`src/rtl/axis_stream_joiner_if.sv`:
```
// AXI-Stream bundle for the joiner: LANES parallel channels sharing one interface.
// The input side uses LANES=NUM_IN; the joined output uses LANES=1 with packed width.
interface axis_stream_joiner_if #(
    parameter int LANES  = 1,
    parameter int DATA_W = 64,
    parameter int USER_W = 8
);
    logic [LANES-1:0]        valid;
    logic [LANES-1:0]        ready;
    logic [LANES-1:0]        last;
    logic [LANES*DATA_W-1:0] data;
    logic [LANES*USER_W-1:0] user;

    modport master (output valid, output last, output data, output user, input  ready);
    modport slave  (input  valid, input  last, input  data, input  user, output ready);
endinterface

```
`src/rtl/axis_stream_joiner.sv`:
```
// N-input AXI-Stream join: one elastic FIFO per input, a joined beat is registered
// out only when every enabled input holds a beat. Sticky flag on tlast disagreement.
module axis_stream_joiner #(
    parameter int NUM_IN   = 2,
    parameter int DATA_W   = 64,
    parameter int USER_W   = 8,
    parameter int DEPTH    = 4,
    parameter int LAST_SEL = 0
) (
    input  logic                  aclk,
    input  logic                  aresetn,
    input  logic [NUM_IN-1:0]     en_mask,
    axis_stream_joiner_if.slave   s_axis,
    axis_stream_joiner_if.master  m_axis,
    output logic                  err_last
);
    localparam int AW = $clog2(DEPTH);
    localparam int EW = 1 + USER_W + DATA_W;
    localparam logic [AW:0] PTR_ONE = 1;

    // Handshakes: a transfer happens on a rising edge where valid && ready.
    // s_ready depends only on registered FIFO state (never on s_valid); m_valid,
    // m_data, m_user and m_last are held stable while m_valid && !m_ready.

    logic [NUM_IN-1:0]        r_en_q;
    logic [NUM_IN-1:0]        w_empty;
    logic [NUM_IN-1:0]        w_full;
    logic [NUM_IN-1:0]        w_wr;
    logic [NUM_IN-1:0]        w_pop;
    logic [NUM_IN-1:0]        w_s_ready;
    logic [NUM_IN-1:0]        w_en_last;
    logic [EW-1:0]            w_head [NUM_IN];
    logic                     r_m_valid;
    logic                     r_m_last;
    logic [NUM_IN*DATA_W-1:0] r_m_data;
    logic [NUM_IN*USER_W-1:0] r_m_user;
    logic [NUM_IN*DATA_W-1:0] w_j_data;
    logic [NUM_IN*USER_W-1:0] w_j_user;
    logic                     w_j_last;
    logic                     w_j_err;
    logic                     w_idle;
    logic                     w_join;
    logic                     w_out_free;

    for (genvar g = 0; g < NUM_IN; g++) begin : g_ch
        logic [AW:0]   r_wr_ptr;
        logic [AW:0]   r_rd_ptr;
        logic [EW-1:0] r_mem [DEPTH];

        assign w_empty[g]   = (r_wr_ptr == r_rd_ptr);
        assign w_full[g]    = (r_wr_ptr[AW] != r_rd_ptr[AW]) &&
                              (r_wr_ptr[AW-1:0] == r_rd_ptr[AW-1:0]);
        // Disabled channels swallow beats, so they always look ready.
        assign w_s_ready[g] = aresetn && (!r_en_q[g] || !w_full[g]);
        assign w_wr[g]      = r_en_q[g] && s_axis.valid[g] && !w_full[g];
        assign w_pop[g]     = w_join && r_en_q[g];
        assign w_head[g]    = r_mem[r_rd_ptr[AW-1:0]];

        always_ff @(posedge aclk) begin
            if (w_wr[g]) begin
                r_mem[r_wr_ptr[AW-1:0]] <= {s_axis.last[g],
                                            s_axis.user[g*USER_W +: USER_W],
                                            s_axis.data[g*DATA_W +: DATA_W]};
            end
        end

        // A disabled FIFO is kept drained so nothing stale survives a re-enable.
        always_ff @(posedge aclk or negedge aresetn) begin
            if (!aresetn) begin
                r_wr_ptr <= '0;
                r_rd_ptr <= '0;
            end else begin
                if (w_wr[g]) r_wr_ptr <= r_wr_ptr + PTR_ONE;
                if (!r_en_q[g])    r_rd_ptr <= r_wr_ptr;
                else if (w_pop[g]) r_rd_ptr <= r_rd_ptr + PTR_ONE;
            end
        end
    end

    assign s_axis.ready = w_s_ready;

    assign w_out_free = !r_m_valid || m_axis.ready[0];
    assign w_idle     = (&w_empty) && !r_m_valid;
    assign w_join     = (|r_en_q) && (&(~w_empty | ~r_en_q)) && w_out_free;

    always_comb begin
        w_j_data  = '0;
        w_j_user  = '0;
        w_en_last = '0;
        for (int i = 0; i < NUM_IN; i++) begin
            if (r_en_q[i]) begin
                w_j_data[i*DATA_W +: DATA_W] = w_head[i][DATA_W-1:0];
                w_j_user[i*USER_W +: USER_W] = w_head[i][DATA_W +: USER_W];
                w_en_last[i]                 = w_head[i][EW-1];
            end
        end
        w_j_last = r_en_q[LAST_SEL] ? w_en_last[LAST_SEL] : (|w_en_last);
        w_j_err  = (w_en_last != '0) && (w_en_last != r_en_q);
    end

    always_ff @(posedge aclk or negedge aresetn) begin
        if (!aresetn) begin
            r_m_valid <= 1'b0;
            r_m_last  <= 1'b0;
            r_m_data  <= '0;
            r_m_user  <= '0;
            err_last  <= 1'b0;
            r_en_q    <= '1;
        end else begin
            if (w_join) begin
                r_m_valid <= 1'b1;
                r_m_last  <= w_j_last;
                r_m_data  <= w_j_data;
                r_m_user  <= w_j_user;
            end else if (r_m_valid && m_axis.ready[0]) begin
                r_m_valid <= 1'b0;
            end
            if (w_join && w_j_err) err_last <= 1'b1;
            if (w_idle) r_en_q <= en_mask;
        end
    end

    assign m_axis.valid = r_m_valid;
    assign m_axis.last  = r_m_last;
    assign m_axis.data  = r_m_data;
    assign m_axis.user  = r_m_valid ? r_m_user : '0;
endmodule

```
`src/flat_wrapper.sv`:
```
// flat-port wrapper written by rule: the top's interface ports become plain ports
module axis_stream_joiner_flat 
#(
    parameter int NUM_IN   = 2,
    parameter int DATA_W   = 64,
    parameter int USER_W   = 8,
    parameter int DEPTH    = 4,
    parameter int LAST_SEL = 0
)
  (aclk, aresetn, en_mask, err_last, s_axis_valid, s_axis_last, s_axis_data, s_axis_user, s_axis_ready, m_axis_valid, m_axis_last, m_axis_data, m_axis_user, m_axis_ready);
  axis_stream_joiner_if #(.LANES(2), .DATA_W(DATA_W), .USER_W(USER_W)) s_axis_i ();
  axis_stream_joiner_if #(.LANES(1), .DATA_W(DATA_W), .USER_W(USER_W)) m_axis_i ();
  input  logic aclk;
  input  logic aresetn;
  input  logic [NUM_IN-1:0] en_mask;
  output logic err_last;
  input wire logic [$bits(s_axis_i.valid)-1:0] s_axis_valid;
  input wire logic [$bits(s_axis_i.last)-1:0] s_axis_last;
  input wire logic [$bits(s_axis_i.data)-1:0] s_axis_data;
  input wire logic [$bits(s_axis_i.user)-1:0] s_axis_user;
  output wire logic [$bits(s_axis_i.ready)-1:0] s_axis_ready;
  output wire logic [$bits(m_axis_i.valid)-1:0] m_axis_valid;
  output wire logic [$bits(m_axis_i.last)-1:0] m_axis_last;
  output wire logic [$bits(m_axis_i.data)-1:0] m_axis_data;
  output wire logic [$bits(m_axis_i.user)-1:0] m_axis_user;
  input wire logic [$bits(m_axis_i.ready)-1:0] m_axis_ready;
  assign s_axis_i.valid = s_axis_valid;
  assign s_axis_i.last = s_axis_last;
  assign s_axis_i.data = s_axis_data;
  assign s_axis_i.user = s_axis_user;
  assign s_axis_ready = s_axis_i.ready;
  assign m_axis_valid = m_axis_i.valid;
  assign m_axis_last = m_axis_i.last;
  assign m_axis_data = m_axis_i.data;
  assign m_axis_user = m_axis_i.user;
  assign m_axis_i.ready = m_axis_ready;
  axis_stream_joiner #(.NUM_IN(NUM_IN), .DATA_W(DATA_W), .USER_W(USER_W), .DEPTH(DEPTH), .LAST_SEL(LAST_SEL)) u_core (.aclk(aclk), .aresetn(aresetn), .en_mask(en_mask), .s_axis(s_axis_i), .m_axis(m_axis_i), .err_last(err_last));
endmodule
```
`config.mk`:
```
export PLATFORM = asap7
export DESIGN_NAME = axis_stream_joiner_flat
export DESIGN_NICKNAME = d
export VERILOG_FILES = /design/src/rtl/axis_stream_joiner_if.sv /design/src/rtl/axis_stream_joiner.sv /design/src/flat_wrapper.sv
export SDC_FILE = /design/constraint.sdc
export NUM_CORES = 1
export LEC_CHECK = 0
export BUFFER_PORTS_ARGS = -buffer_cell BUFx4_ASAP7_75t_R
export CAP_MARGIN = 10
export CELL_PAD_IN_SITES_DETAIL_PLACEMENT = 1
export CELL_PAD_IN_SITES_GLOBAL_PLACEMENT = 2
export CORE_MARGIN = 1.5
export CORE_UTILIZATION = 39
export CORNER = BC
export CTS_CLUSTER_SIZE = 28
export DETAILED_ROUTE_END_ITERATION = 16
export HOLD_SLACK_MARGIN = 15.0
export PLACE_DENSITY_LB_ADDON = 0.05
export SETUP_SLACK_MARGIN = 50.0
export SLEW_MARGIN = 10
export SYNTH_ARGS = -nofsm -noshare
export SYNTH_HDL_FRONTEND = slang
export SYNTH_SLANG_ARGS = --single-unit
```
`constraint.sdc`:
```
# times in ps, capacitances in fF
create_clock -name aclk -period 250 [get_ports aclk]
set_input_delay 12.5 -clock aclk [delete_from_list [all_inputs] [get_ports aclk]]
set_output_delay 12.5 -clock aclk [all_outputs]
set_load 5 [all_outputs]
```
==> impl_metrics.toml, run 1 <==
[worst_setup_path]
rr_worst_depth = 6
crit_required_ps = 312
cp_cell_sequence = "BUFx3, BUFx16f, BUFx12f, OA211x2, OA211x2, AO21x2"
reg2reg_from = "u_core.g_ch[0].r_rd_ptr[1]"
reg2reg_to = "u_core.r_m_data[31]"
cp_max_fo = 60
critPathKind = "flop to flop"
crit_arrival_ps = 325
crit_path_end_kind = "flop"
start_kind = "flop"
cp_common_cell = "OA211x2"
cp_slowest_cell = "DFFASRHQNx1"
slowest_delay_ps = 48
ff2ff_setup_slack_ps = -13

[final_layout]
nets = 2734
fin_util_pct = 53.85
nFillCells = 4390
drive_above_1_share_pct = 48.83
multi_input_area_sq_um = 117.5
area_delta_synth_final_pct = 36.65
num_antenna_cells = 0
register_area_sq_um = 120.1
postLayoutCellArea_sq_um = 341.7

[pwr]
p_per_area_mw_per_mm2 = 39340
cellLeakagePower_nw = 220.7
p_total_w = 0.01344
peakVddDrop_v = 0.009786

[route]
wl_m3_um = 3266
drcViolationCount = 0
dr.pass1.iters = 4
vias_per_cell = 6.756
drtIter0Drc = 315
routed_wl_um = 6572
wl_per_cell_um = 2.322
drtAntennaViolNets = 0
m4WireLength_um = 385
wl_m2_um = 2741
vias = 19120

[min_path]
hold_depth = 7
min_to = "u_core.g_ch[0].r_mem[2][1]"
hp-class = "input pin to flop"
hold_start = "s_axis_data[1]"

[yosys]
synth.top_cell.area_share_pct = 34.52
async_flop_share_pct = 23.12
synthDistinctLibCells = 34
synth_ff_type = "DFFHQNx1"
netlist_instances = 1881
yosysWarningCount = 1
syn_area_sq_um = 250.1
ys_seq_area_share_pct = 48.01
yosys-top-cells-area = "DFFHQNx1 (35%), DFFASRHQNx1 (13%), OA211x2 (10%)"
synth_area_per_cell_sq_um = 0.1329
ys_ff_latch = 385
yosys-top-cells-count = "DFFHQNx1 (296), AO21x1 (289), INVx1 (234), NOR2x1 (233), NAND2x1 (225)"
synth_most_common_cell = "DFFHQNx1"
synth_area_leader_cell = "DFFHQNx1"

[die]
ios = 230
rows = 93
core_area_sq_um = 634.6
dieArea_sq_um = 802.1
fp.dieW_um = 28.32
start_util_pct = 39.41
fp.dieH_um = 28.32

[placement]
gp_congestion = 0.5341
place_area_sq_um = 282.5
hpwlAfterDp_um = 3615
numPortBuffers = 157

[sta]
slew_viol_final = 0
setup_viol = 11
relSlewSlack_pct = 50.20
worst_pin_slew_ps = 159.4
finClkSkew_ps = 9.328
fin_crit_sh_pct = 105.1
rsz0062_at_grt = "yes"
min_period_ps = 262.8
whs_ps = 20.97
fmax_mhz = 3806
hold_viol_final = 0
setup_slack_ps = -12.75

[global_routing]
gr-usage-m2_pct = 21.09
grt_pass1_vias = 17940
track_usage_pct = 9.004
use_m4_pct = 1.453
overflow = 0
grt_max_degree = 61
grtUsagem3_pct = 19.36
grt-busiest-layer = "M2"
grt_first_pass_wirelength_um = 9414

[clock_tree]
clock_latency_ps = 73
cts_buffers = 22
cts_root_buffer = "BUFx8"
clk_path_buf_depth = 3
cts_htree_levels = 1
cts_num_sinks = 385
cts_tree = "done"
path_clk_slew_ps = 16

[outcome]
status = "finished with violations"
violations = "setup timing"

[flow_run]
maxCapViolCount = 0
routing by layer:
| layer | vias to the layer above | share of wire [%] |
|---|---|---|
| M7 | - | 0 |
| M6 | 0 | 0 |
| M5 | 0 | 2.7 |
| M4 | 124 | 5.9 |
| M3 | 645 | 50 |
| M2 | 10880 | 42 |
| M1 | 7472 | - |
worst max-delay path: cells and delay by family (launching register included):
kind	cells	cell delay [ps]
buffers and inverters	3	62
DFF	1	48
AOI/OAI and AO/OA	3	89
placed cells by master, fill, tap and decap left out, types with 89 or more instances in the layout:
cell type,Yosys,layout
DFFHQNx1,296,296
BUFx2,95,405
DFFASRHQNx1,89,89
AO21x1,289,288
NAND2x1,225,222
OA211x2,220,220
NOR2x2,0,144
NOR2x1,233,89
INVx1,234,232
BUFx4,0,163
TIEHIx1,1,89
how the worst max path moves through the flow:
stage                          startpoint                     endpoint  slack (ps)  cells past startpoint
2_1_floorplan  u_core.g_ch[0].r_wr_ptr[0]  u_core.g_ch[0].r_mem[3][18]          31                      8
3_3_place_gp   u_core.g_ch[0].r_rd_ptr[0]           u_core.r_m_data[9]          -6                      6
3_5_place_dp   u_core.g_ch[0].r_rd_ptr[0]           u_core.r_m_data[9]          -7                      6
4_1_cts        u_core.g_ch[0].r_rd_ptr[2]  u_core.g_ch[0].r_mem[3][13]          20                      8
5_1_grt                  u_core.r_en_q[0]          u_core.r_m_data[32]           6                      5
6_report       u_core.g_ch[0].r_rd_ptr[1]          u_core.r_m_data[31]         -13                      6
cell type report:
| cell class | instances | share of cell area [%] |
|---|---|---|
| inverters | 234 | 3.042 |
| multi-input cells | 1117 | 34.38 |
| clock inverters | 2 | 0.04267 |
| clock buffers | 38 | 2.590 |
| well taps | 233 | 1.988 |
| flip-flops and latches | 385 | 35.13 |
| tie cells | 89 | 1.139 |
| repair buffers | 732 | 21.69 |
state kept, by name, indices dropped and copies added, names as in the netlist:
register,cells
u_core.r_en_q,2
u_core.r_m_data,64
u_core.m_axis.last,1
u_core.m_axis.valid,1
u_core.r_m_user,8
u_core.g_ch.r_wr_ptr,6
u_core.g_ch.r_mem,296
u_core.g_ch.r_rd_ptr,6
u_core.err_last,1
where the power goes:
part	total (W)	internal (W)	switching, W
registers	0.00515	0.00418	0.000973
clock network	0.00181	0.000971	0.000838
logic	0.00648	0.00369	0.00279
through the flow:
stage	setup TNS, ps	cells	setup WS [ps]
after detailed placement	-134.2	2290	-6.912
after floorplan	0	1969	31.17
final	-91.87	2830	-12.75
after global routing	0	2830	6.201
after CTS	0	2771	19.93
after global placement	-82.81	2290	-6.010
kinds of logic (layout without fill, tap and decap cells):
group	count (synthesis)	after routing	synth area share (%)
xor+xnor	17	17	1.096
simple gates	493	494	17.54
compound gates	606	606	24.51
buf+inv	379	1006	8.822
flops	385	385	48.01
other cells	1	89	0.01749
what timing repair did:
item	in CTS	in global routing
endpoints found under the hold margin	394	1
resized for setup	64	110
setup buffers	33	27
hold buffers	399	1
endpoints found under the setup margin	383	385
pin swaps	16	25
gates cloned	9	31
No activity file was read; power rests on OpenSTA's default activity.
==> inputs of run 2 (changes only) <==
--- a/config.mk
+++ b/config.mk
@@ -9,13 +9,14 @@
 export CAP_MARGIN = 10
 export CELL_PAD_IN_SITES_DETAIL_PLACEMENT = 1
 export CELL_PAD_IN_SITES_GLOBAL_PLACEMENT = 2
-export CORE_MARGIN = 1.5
+export CORE_MARGIN = 1
 export CORE_UTILIZATION = 39
 export CORNER = BC
 export CTS_CLUSTER_SIZE = 28
 export DETAILED_ROUTE_END_ITERATION = 16
 export HOLD_SLACK_MARGIN = 15.0
 export PLACE_DENSITY_LB_ADDON = 0.05
+export REMOVE_ABC_BUFFERS = 1
 export SETUP_SLACK_MARGIN = 50.0
 export SLEW_MARGIN = 10
 export SYNTH_ARGS = -nofsm -noshare
==> run 2 against run 1 <==
The flow now finishes without violations. Cell area about the same. Worst hold slack worse by 0.38 ps. Setup slack better by 21 ps. Core utilization about the same. Sequential power about the same. Maximum frequency up 8.8%. Combinational power up 2%. Total power up 0.63%. Clock skew down 1.6 ps.
==> impl_metrics.toml, run 2 (same netlist as run 1, synthesis figures left out) <==
[placement]
numPortBuffers = 157
hpwlAfterDp_um = 3410
gp_congestion = 0.5438
dp_slack_ps = 10.13
place_area_sq_um = 273.5

[final_layout]
nets = 2737
multi_input_area_sq_um = 116.4
num_antenna_cells = 0
nFillCells = 4374
final_common_cell = "BUFx2"
register_area_sq_um = 120.1
postLayoutCellArea_sq_um = 341.9
final_cell_mix = "BUFx2 (399), DFFHQNx1 (296), AO21x1 (289)"
largest_reg_flops = 296
area_delta_synth_final_pct = 36.72
drive_above_1_share_pct = 48.23
fin_util_pct = 53.88

[sta]
whs_ps = 20.58
fmax_mhz = 4140
fin_crit_sh_pct = 96.61
relSlewSlack_pct = 54.60
rsz0062_at_grt = "yes"
worst_pin_slew_ps = 145.3
min_period_ps = 241.5
slew_viol_final = 0
setup_slack_ps = 8.481
hold_viol_final = 0
finClkSkew_ps = 7.743
setup_viol = 0

[global_routing]
grt_pass1_vias = 18220
track_usage_pct = 10.21
overflow = 0
grt_first_pass_wirelength_um = 9740
grt_max_degree = 66

[outcome]
status = "complete, no violations"

[die]
start_util_pct = 39.41
fp.dieH_um = 27.32
rows = 93
core_area_sq_um = 634.6
dieArea_sq_um = 746.4
ios = 230
fp.dieW_um = 27.32

[route]
vias = 19050
m4WireLength_um = 341
wl_m2_um = 2885
wl_m3_um = 3324
routed_wl_um = 6669
drtAntennaViolNets = 0
vias_per_cell = 6.730
drcViolationCount = 0
dr.pass1.iters = 4
wl_per_cell_um = 2.356
top_layer = "M5"
drtIter0Drc = 374

[clock_tree]
cts_num_sinks = 385
clk_path_buf_depth = 3
path_clk_slew_ps = 13
cts_root_buffer = "BUFx8"
cts_buffers = 21
clock_latency_ps = 70
cts_tree = "done"
cts_htree_levels = 1

[worst_setup_path]
cp_max_fo = 62
crit_required_ps = 313
slowest_delay_ps = 48
critPathKind = "flop to flop"
crit_path_end_kind = "flop"
cp_slowest_cell = "OA211x2"
ff2ff_setup_slack_ps = 8
cp_common_cell = "OA211x2"
start_kind = "flop"
cp_cell_sequence = "BUFx3, BUFx12f, BUFx6f, OA211x2, OA211x2, AO21x1"
crit_arrival_ps = 305

[min_path]
hp-class = "input pin to flop"

[flow_run]
maxCapViolCount = 0

[pwr]
peakVddDrop_v = 0.01298
p_per_area_mw_per_mm2 = 39570
p_total_w = 0.01353
cellLeakagePower_nw = 221.6
-- run 2: cell count changes in the layout (fill, tap and decap cells not counted), moves of 12 or more --
cell     delta
NOR2x2     -37
NAND2x1    -21
NAND2x2    +21
BUFx12f    +21
BUFx6f     +12
NOR2x1     +37
-- run 2: area by class of cell --
class / count / area share, %
Clock buffer: 35 / 2.491
Clock inverter: 2 / 0.04691
Inverter: 234 / 3.028
Multi-Input combinational cell: 1116 / 34.05
Sequential cell: 385 / 35.11
Tap cell: 233 / 1.987
Tie cell: 89 / 1.139
Timing Repair Buffer: 737 / 22.15
-- run 2: routing by layer --
metal	GRT usage, %	up-vias
M4	1.448	122
M5	1.374	0
M3	21.65	615
M2	24.96	10840
M1	-	7472
M7	0	-
M6	0	0
-- run 2: through the flow --
| stage | TNS [ps] | instances |
|---|---|---|
| 4_1_cts | 0 | 2785 |
| 5_1_grt | 0 | 2831 |
| 2_1_floorplan | -361281 | 1824 |
| 3_5_place_dp | 0 | 2282 |
| 3_3_place_gp | 0 | 2282 |
| 6_report | 0 | 2831 |
-- run 2: repair_timing --
item                                    CTS  global route
endpoints found under the setup margin  371           376
setup buffers                            37            24
cloned                                   32            22
pin swaps                                47            50
hold buffers                            397             0
hold endpoints to repair                393             0
resized for setup                       212           165
-- run 2: critical path, delay by kind of cell (launching register included) --
family	cells	cell delay, ps
AO/OA/AOI/OAI	3	88
buffers and inverters	3	56
flip-flops	1	48
-- run 2: final timing paths --
path / from / to / cells after the start
setup / recovery: u_core.g_ch[0].r_rd_ptr[1] / u_core.r_m_data[6] / 6
hold / removal: s_axis_valid[0] / u_core.g_ch[0].r_wr_ptr[0] / 6
setup reg to reg: u_core.g_ch[0].r_rd_ptr[1] / u_core.r_m_data[6] / 6
hold reg to reg: u_core.err_last / u_core.err_last / 2
max in group asynchronous: aresetn / u_core.r_en_q[0] / 7
min in group asynchronous: aresetn / u_core.g_ch[1].r_rd_ptr[1] / 6
-- run 2: power by group --
| group | switching, W | total [W] | internal (W) |
|---|---|---|---|
| sequential | 0.000951 | 0.00513 | 0.00418 |
| combinational | 0.00286 | 0.00663 | 0.00378 |
| clock | 0.000822 | 0.00177 | 0.000946 |
==> inputs of run 3 (changes only) <==
--- a/config.mk
+++ b/config.mk
@@ -7,10 +7,8 @@
 export LEC_CHECK = 0
 export BUFFER_PORTS_ARGS = -buffer_cell BUFx4_ASAP7_75t_R
 export CAP_MARGIN = 10
-export CELL_PAD_IN_SITES_DETAIL_PLACEMENT = 1
-export CELL_PAD_IN_SITES_GLOBAL_PLACEMENT = 2
 export CORE_MARGIN = 1
-export CORE_UTILIZATION = 39
+export CORE_UTILIZATION = 45
 export CORNER = BC
 export CTS_CLUSTER_SIZE = 28
 export DETAILED_ROUTE_END_ITERATION = 16
==> run 3 against run 2 <==
The run now ends with setup timing unresolved. Total power grew 4.3%. Sequential share of layout area shrank 1.5 points. Critical path depth is the same. Largest power group unchanged.
==> impl_metrics.toml, run 3 (same netlist as run 1, synthesis figures left out) <==
[outcome]
status = "finished with violations"
violations = "setup timing"

[route]
drtIter0Drc = 448
vias = 19590
wl_per_cell_um = 2.297
vias_per_cell = 6.910
drcViolationCount = 0
dr.pass1.iters = 4
routed_wl_um = 6512
drtAntennaViolNets = 0

[clock_tree]
clk_path_buf_depth = 3
cts_htree_levels = 1
clock_latency_ps = 73
cts_num_sinks = 385
cts_tree = "done"
path_clk_slew_ps = 22
cts_root_buffer = "BUFx8"
cts_buffers = 21

[worst_setup_path]
crit_path_end_kind = "flop"
rr_worst_depth = 6
critPathKind = "flop to flop"
reg2reg_from = "u_core.g_ch[0].r_rd_ptr[1]"
cp_max_fo = 76
ff2ff_setup_slack_ps = -6
reg2reg_to = "u_core.r_m_data[55]"
crit_arrival_ps = 321
crit_required_ps = 315
start_kind = "flop"

[placement]
dp.cells = 2230
numPortBuffers = 157
hpwlAfterDp_um = 3200
place_area_sq_um = 273.0
gp_congestion = 0.5481

[sta]
fmax_mhz = 3909
fin_crit_sh_pct = 102.3
hold_viol_final = 0
relSlewSlack_pct = 48.94
setup_viol = 5
whs_ps = 19.42
rsz0062_at_grt = "yes"
slew_viol_final = 0
worst_pin_slew_ps = 163.4
setup_slack_ps = -5.838
min_period_ps = 255.8
finClkSkew_ps = 9.497

[global_routing]
grt_pass1_vias = 17670
track_usage_pct = 11.48
grt_max_degree = 77
grt_first_pass_wirelength_um = 9491
overflow = 0

[pwr]
swShare_pct = 34.29
p_switching_w = 0.004836
p_per_area_mw_per_mm2 = 39460
peakVddDrop_v = 0.009704
p_seq_share_pct = 37.2
clockPowerShare_pct = 12.4
p_total_w = 0.01411
cellLeakagePower_nw = 246.6
internal-power_w = 0.009269
pwr-share-comb_pct = 50.4

[die]
rows = 87
dieArea_sq_um = 654.0
fp.dieH_um = 25.57
ios = 230
start_util_pct = 45.22
fp.dieW_um = 25.57
core_area_sq_um = 553.0

[min_path]
hold_depth = 6
min_to = "u_core.g_ch[0].r_mem[1][46]"
hp-class = "input pin to flop"
hold_start = "s_axis_data[46]"

[final_layout]
largest_reg_flops = 296
final_common_cell = "BUFx2"
drive_above_1_share_pct = 53.36
postLayoutCellArea_sq_um = 357.5
final_cell_mix = "BUFx2 (403), DFFHQNx1 (296), AO21x1 (288)"
num_antenna_cells = 0
nets = 2800
area_delta_synth_final_pct = 42.97
finalNonFillerCells = 2835
nFillCells = 2822

[flow_run]
maxCapViolCount = 0
==> run 3: how the worst max path moves through the flow <==
| stage | startpoint | to | slack (ps) | depth (start not counted) |
|---|---|---|---|---|
| after floorplan | u_core.g_ch[0].r_rd_ptr[1] | u_core.g_ch[0].r_wr_ptr[2] | -1077 | 4 |
| after global placement | u_core.g_ch[0].r_wr_ptr[2] | u_core.g_ch[0].r_mem[3][3] | 14 | 7 |
| after detailed placement | u_core.g_ch[0].r_wr_ptr[2] | u_core.g_ch[0].r_mem[3][3] | 12 | 7 |
| after CTS | u_core.g_ch[1].r_wr_ptr[1] | s_axis_ready[1] | 24 | 5 |
| after global routing | u_core.g_ch[0].r_rd_ptr[1] | u_core.r_m_data[42] | 7 | 7 |
| final | u_core.g_ch[0].r_rd_ptr[1] | u_core.r_m_data[55] | -6 | 6 |
==> run 3: critical path: stages, from the launching register on <==
cell and delay (ps):
DFFASRHQNx1 50, BUFx3 19, BUFx10 18, BUFx12f 17
OA211x2 51, OA211x2 24, AO21x1 17
==> run 3: timing repair <==
item,in CTS,in global routing
setup buffers,38,58
setup endpoints to repair,367,375
pin swaps,20,55
gates resized for setup,349,171
endpoints found under the hold margin,394,0
hold buffers,398,0
gates cloned,58,16
==> run 3: power groups by stage <==
stage	combinational (W)	sequential, W	clock, W
4_1_cts	0.00643	0.00515	0.00177
2_1_floorplan	0.00470	0.00540	0
6_report	0.00711	0.00524	0.00176
3_3_place_gp	0.00538	0.00504	0
5_1_grt	0.00738	0.00530	0.00183
3_5_place_dp	0.00540	0.00504	0
==> run 3: layout make-up <==
cell class,instances,area (sq um),share of cell area [%]
clock buffer,33,8.325,2.329
tap,174,5.074,1.419
clock inverter,4,0.2624,0.07341
timing repair buffer,800,87.13,24.37
sequential,385,120.1,33.58
multi-input combinational,1116,122.5,34.26
tie,89,3.893,1.089
inverter,234,10.28,2.875
==> run 3: per-stage QoR <==
step	TNS (ps)	worst slack, ps	util, %
floorplan	-361281	-1077	-
global placement	0	13.53	49.36
detailed placement	0	12.15	49.36
CTS	0	24.01	61.68
global route	0	6.832	64.64
finish	-24.07	-5.838	64.64
==> run 3: per-layer routing <==
metal | up-vias | wire length [um] | track usage (%)
M4 | 138 | 534 | 1.597
M5 | 0 | 135 | 1.762
M3 | 920 | 3239 | 24.23
M6 | 0 | 0 | 0
M7 | - | 0 | 0
M1 | 7601 | - | -
M2 | 10930 | 2602 | 28.09
